[src/rtl/iq_interp_fir.sv]
// rtl/iq_interp_fir.sv - I/Q interpolation FIR with shared programmable taps, fixed 3-cycle latency
module iq_interp_fir #(
    parameter int IN_W   = 4,
    parameter int COEF_W = 8,
    parameter int NTAPS  = 16,
    parameter int OUT_W  = IN_W + COEF_W + $clog2(NTAPS)
) (
    input  logic                     clk,
    input  logic                     rst_n,
    input  logic                     en,
    input  logic signed [IN_W-1:0]   iup,
    input  logic signed [IN_W-1:0]   qup,
    input  logic                     coef_we,
    input  logic [$clog2(NTAPS)-1:0] coef_addr,
    input  logic signed [COEF_W-1:0] coef_data,
    output logic signed [OUT_W-1:0]  ifilt,
    output logic signed [OUT_W-1:0]  qfilt,
    output logic                     out_valid
);

    localparam int PW = IN_W + COEF_W;

    logic signed [IN_W-1:0]   tap_i_q  [NTAPS];
    logic signed [IN_W-1:0]   tap_q_q  [NTAPS];
    logic signed [COEF_W-1:0] coef_q   [NTAPS];
    logic signed [PW-1:0]     p_i_q    [NTAPS];
    logic signed [PW-1:0]     p_q_q    [NTAPS];
    logic signed [PW-1:0]     p_i_d    [NTAPS];
    logic signed [PW-1:0]     p_q_d    [NTAPS];
    logic signed [OUT_W-1:0]  sum_i_q, sum_q_q;
    logic signed [OUT_W-1:0]  sum_i_d, sum_q_d;
    logic [2:0]               v_q;

    // Delay lines advance only on accepted samples; coefficient writes are independent of en.
    always_ff @(posedge clk or negedge rst_n) begin
        if (!rst_n) begin
            for (int k = 0; k < NTAPS; k++) begin
                tap_i_q[k] <= '0;
                tap_q_q[k] <= '0;
                coef_q[k]  <= '0;
            end
        end else begin
            if (en) begin
                tap_i_q[0] <= iup;
                tap_q_q[0] <= qup;
                for (int k = 1; k < NTAPS; k++) begin
                    tap_i_q[k] <= tap_i_q[k-1];
                    tap_q_q[k] <= tap_q_q[k-1];
                end
            end
            if (coef_we) begin
                coef_q[coef_addr] <= coef_data;
            end
        end
    end

    // Operands are sign-extended to the product width so the multiply stays fully signed.
    always_comb begin
        for (int k = 0; k < NTAPS; k++) begin
            p_i_d[k] = $signed({{COEF_W{tap_i_q[k][IN_W-1]}}, tap_i_q[k]})
                     * $signed({{IN_W{coef_q[k][COEF_W-1]}}, coef_q[k]});
            p_q_d[k] = $signed({{COEF_W{tap_q_q[k][IN_W-1]}}, tap_q_q[k]})
                     * $signed({{IN_W{coef_q[k][COEF_W-1]}}, coef_q[k]});
        end
    end

    always_comb begin
        sum_i_d = '0;
        sum_q_d = '0;
        for (int k = 0; k < NTAPS; k++) begin
            sum_i_d = sum_i_d + $signed({{(OUT_W-PW){p_i_q[k][PW-1]}}, p_i_q[k]});
            sum_q_d = sum_q_d + $signed({{(OUT_W-PW){p_q_q[k][PW-1]}}, p_q_q[k]});
        end
    end

    always_ff @(posedge clk or negedge rst_n) begin
        if (!rst_n) begin
            for (int k = 0; k < NTAPS; k++) begin
                p_i_q[k] <= '0;
                p_q_q[k] <= '0;
            end
            sum_i_q <= '0;
            sum_q_q <= '0;
            v_q     <= '0;
        end else begin
            for (int k = 0; k < NTAPS; k++) begin
                p_i_q[k] <= p_i_d[k];
                p_q_q[k] <= p_q_d[k];
            end
            sum_i_q <= sum_i_d;
            sum_q_q <= sum_q_d;
            v_q     <= {v_q[1:0], en};
        end
    end

    assign ifilt     = sum_i_q;
    assign qfilt     = sum_q_q;
    assign out_valid = v_q[2];

endmodule
[config.mk]
export PLATFORM = ihp-sg13g2
export DESIGN_NAME = iq_interp_fir
export DESIGN_NICKNAME = d
export VERILOG_FILES = /design/src/rtl/iq_interp_fir.sv
export SDC_FILE = /design/constraint.sdc
export NUM_CORES = 2
export LEC_CHECK = 0
export BUFFER_PORTS_ARGS = -buffer_cell sg13g2_buf_4
export CAP_MARGIN = 25
export CORE_AREA = 20 20 474 477
export CTS_BUF_LIST = sg13g2_buf_4 sg13g2_buf_8 sg13g2_buf_16
export DETAILED_ROUTE_END_ITERATION = 6
export DIE_AREA = 0 0 494 497
export PLACE_DENSITY = 0.88
export SYNTH_ARGS = -nofsm -noshare
export SYNTH_HDL_FRONTEND = slang
export SYNTH_SLANG_ARGS = --single-unit
[constraint.sdc]
create_clock -name clk -period 4.4 [get_ports clk]
set_input_delay 0.22 -clock clk [delete_from_list [all_inputs] [get_ports clk]]
set_output_delay 0.22 -clock clk [all_outputs]
set_load 0.03 [all_outputs]
Word-level counts from Yosys, hierarchy flattened
Index checks and enable logic that the tools add are counted.

word-level totals
  bits in registers = 675
  input bits = 24
  logic and storage cells = 152

cells by class
  $add $sub $neg = 30
  multipliers = 32
  magnitude comparators = 2
  mux-type cells = 3
  bitwise gates (word level) = 1
  reduce and logical (&&, ||, !) cells = 1

operators with widths
  cell                                                                  number
  4-bit by 8-bit multiplier with 12-bit output                          32
  16-bit by 12-bit adder with 16-bit output                             22
  128-bit bitwise mux                                                   1
  15-bit by 12-bit adder with 16-bit output                             2
  8-bit demux with 4-bit select                                         1
  14-bit by 12-bit adder with 15-bit output                             2
  13-bit by 12-bit adder with 14-bit output                             2
  12-bit by 12-bit adder with 13-bit output                             2
  8-bit 2-to-1 mux                                                      1
  5-bit greater-or-equal comparator, second input constant              1
  5-bit by 1-bit < comparator with 1-bit output, second input constant  1
  4-bit NOT with 5-bit output                                           1
  1-bit logical AND                                                     1

Depth between registers and ports, before layout
  word-level depth = 15
  depth in mapped cells = 32
  depth with buffers taken out = 21

Worst setup path before layout
Ideal clock, no wire load.

  kind = flip-flop to flip-flop
  start point = register p_i_q[169] in the netlist's numbering
  end point = register sum_i_q[15], in the netlist ifilt[15]
  setup time = 0.123 ns
  arrival = 3.388 ns
  data required time = 4.277 ns
  slack = 0.889 ns
  cell stages (with the launch flop) = 33
  buffers on the path = 11
  period minus slack after synthesis = 3.511 ns
  cell sequence = dfrbpq_1 > buf_2 > xor2_1 > xor2_1 > a21o_1 > buf_1 > nand3_1 > buf_4 > a21o_1 > buf_2 > and2_1 > buf_4 > or3_1 > nand4_1 > nand4_1 > buf_2 > a21o_1 > buf_1 > a221oi_1 > buf_1 > or3_1 > buf_8 > a21oi_2 > nor4_1 > a221oi_1 > buf_4 > a221oi_1 > or4_1 > buf_8 > a21oi_1 > nor4_2 > o21ai_1 > xnor2_1

between the ends
  word-level cells in the longest chain between the ends = 15

RTL lines
  what                                                     RTL line  text
  from (decl)                                              26        logic signed [PW-1:0] p_i_q [NTAPS];
  from (signal, indexed assignment)                        87        p_i_q[k] <= p_i_d[k];
  12-bit by 12-bit adder with 13-bit output                71        sum_i_d = sum_i_d + $signed({{(OUT_W-PW){p_i_q[k][PW-1]}}, p_i_q[k]});
  13-bit by 12-bit adder with 14-bit output                71
  14-bit by 12-bit adder with 15-bit output                71
  15-bit by 12-bit adder with 16-bit output                71
  16-bit by 12-bit adder with 16-bit output (11 in a row)  71
  net sum_i_d[15]                                          31        logic signed [OUT_W-1:0] sum_i_d, sum_q_d;
  to (signal assigned)                                     90        sum_i_q <= sum_i_d;
  to (decl)                                                30        logic signed [OUT_W-1:0] sum_i_q, sum_q_q;

The timed path passes the listed nets, and every way through them passes these cells.
A chain may end at the register's enable or synchronous reset.

Final worst setup path
  start point = register p_q_q[14] in the netlist's numbering
  end point = register sum_q_q[15], in the netlist qfilt[15]

between the ends
  word-level cells in the longest chain between the ends = 2

RTL lines
  what                                                    RTL line  text
  from (decl)                                             27        logic signed [PW-1:0] p_q_q [NTAPS];
  from (signal, indexed assignment)                       88        p_q_q[k] <= p_q_d[k];
  16-bit by 12-bit adder with 16-bit output (2 in a row)  72        sum_q_d = sum_q_d + $signed({{(OUT_W-PW){p_q_q[k][PW-1]}}, p_q_q[k]});
  net sum_q_d[15]                                         31
  to (signal assigned)                                    91        sum_q_q <= sum_q_d;
  to (decl)                                               30

The timed path passes the listed nets, and every way through them passes these cells.

==> metrics.cfg <==
[run_status]
outcome = complete, but fails checks
failed_checks = max-fanout violations

[critical_path]
critPathLaunchType = register
r2r_slack_ns = 0.27
path_max_fanout = 8
end_kind = register
r2r-start = p_q_q[14]$_DFF_PN0_
endpoint = qfilt[15]$_DFF_PN0_
cp-startpoint = p_q_q[14]$_DFF_PN0_
crit_arrival_ns = 4.35
ff2ff_path_depth = 24
worst_r2r_endpoint = qfilt[15]$_DFF_PN0_
cp.required_ns = 4.61
worstSetupPathType = reg2reg

[final_layout]
area_growth_syn_to_layout_pct = 2.426
final-instance-count-excl-fill = 10100
regArea_sq_um = 33070
final_nets = 10100
final_util_pct = 64.30
multi_input_area_sq_um = 86480
drive_above_1_share_pct = 1.874
fillers = 10020

[floorplanning]
ioPinCount = 57
tapCellCount = 0
die_area_sq_um = 245500
rows = 120
initial_utilization_pct = 62.77
die_h_um = 497
die_w_um = 494
core_area_sq_um = 205800

[detailed_routing]
ant_nets = 0
wl_per_cell_um = 29.04
wl_metal3_um = 119100
drt_iter0_drc = 5900
drt-metal2-wl_um = 136700
num_vias = 70030
dr.pass1.iters = 5
vias_per_cell = 6.934
dr_wl_metal4_um = 36190
drc = 0
wl_um = 293300

[yosys]
ys_ff_latch = 675
syn_nets = 10340
synth_top_flop_cell = dfrbpq_1
synth-warning-count = 1
seq_area_frac_synth_pct = 25.60
syn_area_sq_um = 129200
ys_types = 34
synthCells = 10310
synth.avg_cell_area_sq_um = 12.52

[timing]
skew_ns = 0.02189
slew_viol_final = 0
setup_viol = 0
finalHoldViolCount = 0
relSlewSlack_pct = 65.59
max_freq_ghz = 0.2421
timing.final.crit_share_pct = 93.87
fin_crit_ns = 4.130
worst_pin_slew_ns = 0.8627
drv_fanout = 1

[cts]
clk_pin_slew_ns = 0.03
clk_latency_ns = 0.37
cts_buffers = 102
clock-sinks = 675
cts_tree = built
htree_levels = 4
ctsLongestPathBuffers = 3
ctsResizeCount = 0
cts_root_buf = buf_16

[global_routing]
track_usage_pct = 14.80
grt_overflow_total = 0
grt_pass1_wl_um = 441900
grt_pass1_vias = 62950
grt_max_degree = 17
antenna_found_initial = 8

[placed_design]
placed_cells = 9948
portBuffers = 56
dp_hpwl_um = 231900
place_congestion = 0.5422

[run]
maxCapViolations = 0

[min_path]
hold_class = in2reg

## layout make-up
class / count / share of cell area (%)
antenna: 15 / 0.06172
clock buffer: 114 / 3.909
inverter: 272 / 1.119
multi-input combinational: 8270 / 65.37
sequential: 675 / 25.00
timing repair buffer: 753 / 4.542
## critical path, stage by stage (launching register included)
cell,delay (ns)
dfrbpq_1,0.21
xnor2_1,0.11
xnor2_1,0.16
xor2_1,0.17
xnor2_1,0.28
a21o_1,0.20
nand4_1,0.16
and3_1,0.14
or3_1,0.16
a221oi_1,0.17
xnor2_1,0.26
a21oi_1,0.14
a221oi_1,0.17
buf_2,0.15
a21oi_1,0.11
o21ai_1,0.20
a221oi_1,0.15
buf_1,0.15
o21ai_1,0.13
nand4_1,0.13
o21ai_1,0.12
buf_2,0.14
nand2b_1,0.10
nand4_1,0.11
nor4_1,0.15
## cells in the mapped netlist (140+ instances only)
| master | count | share of area [%] |
|---|---|---|
| buf_1 | 1047 | 5.9 |
| mux2_1 | 228 | 3.2 |
| xnor2_1 | 1507 | 17 |
| dfrbpq_1 | 675 | 26 |
| a21oi_1 | 542 | 3.8 |
| nor3_1 | 156 | 1.1 |
| nand2b_1 | 368 | 2.6 |
| a21o_1 | 247 | 2.4 |
| xor2_1 | 518 | 5.8 |
| nand3_1 | 206 | 1.4 |
| inv_1 | 272 | 1.1 |
| nor2_1 | 782 | 4.4 |
| nor2b_1 | 140 | 0.98 |
| a22oi_1 | 165 | 1.4 |
| nand2_1 | 1535 | 8.6 |
| and2_1 | 266 | 1.9 |
| o21ai_1 | 1120 | 7.9 |
## registers in the layout, indices dropped and copies added (netlist names)
register,count
v_q,3
ifilt,16
p_q_q,192
tap_q_q,64
coef_q,128
qfilt,16
tap_i_q,64
p_i_q,192
## metrics by stage
stage | hold WS (ns) | instance area, sq um | TNS [ns] | setup slack (ns)
2_1_floorplan | 0.1836 | 129200 | 0 | 0.8890
4_1_cts | 0.007508 | 132100 | 0 | 0.05299
3_3_place_gp | 0.1874 | 126700 | 0 | 0.3496
6_report | 0.08752 | 132300 | 0 | 0.2698
3_5_place_dp | 0.1874 | 126700 | 0 | 0.2430
5_1_grt | 0.009187 | 132200 | -0.0006368 | -0.0006368
## cells in the final DEF, fill, tap and decap left out, drive strengths merged, types with 15 or more instances in the layout
cell / instances
mux2: 228
a21oi: 550
dfrbpq: 675
a21o: 247
buf: 853
xnor2: 1507
nor4: 19
and2: 266
xor2: 518
nor3: 158
nor2: 783
o21ai: 1120
and3: 55
nor2b: 140
nand3: 206
or2: 135
antennanp: 15
or3: 28
inv: 272
nand2: 1536
nand3b: 45
nand4: 73
a221oi: 103
nand2b: 368
a22oi: 165
## timing repair
action | CTS | global route
hold buffers | 11 | 3
setup endpoints to repair | 0 | 5
hold endpoints to repair | 12 | 3
setup buffers | 0 | 8
## per-layer routing
layer,GRT usage (%),part of all wire (%)
Metal2,36.59,47
Metal3,21.56,41
Metal4,2.648,12
Metal5,0.01786,0.45
## worst min-delay path by stage
stage                                         to  cells past startpoint             start  slack, ns
after floorplan                 v_q[1]$_DFF_PN0_                      0  v_q[0]$_DFF_PN0_       0.18
after global placement          v_q[2]$_DFF_PN0_                      0  v_q[1]$_DFF_PN0_       0.19
after detailed placement        v_q[2]$_DFF_PN0_                      0  v_q[1]$_DFF_PN0_       0.19
after CTS                 coef_q[19]$_DFFE_PN0P_                      2      coef_data[3]      0.008
after global routing      coef_q[12]$_DFFE_PN0P_                      2      coef_data[4]      0.009
final                     coef_q[12]$_DFFE_PN0P_                      2      coef_data[4]       0.09
## cell families after synthesis
group / count (synthesis) / share of synthesized area [%]
buf+inv: 1369 / 7.440
simple gates: 3832 / 24.26
flops: 675 / 25.60
xor+xnor: 2025 / 22.76
mux: 228 / 3.203
compound gates: 2185 / 16.74
Power is left out: the tool's default activity adds up to more than one toggle a clock period on the data nets, which glitch-free logic cannot reach.
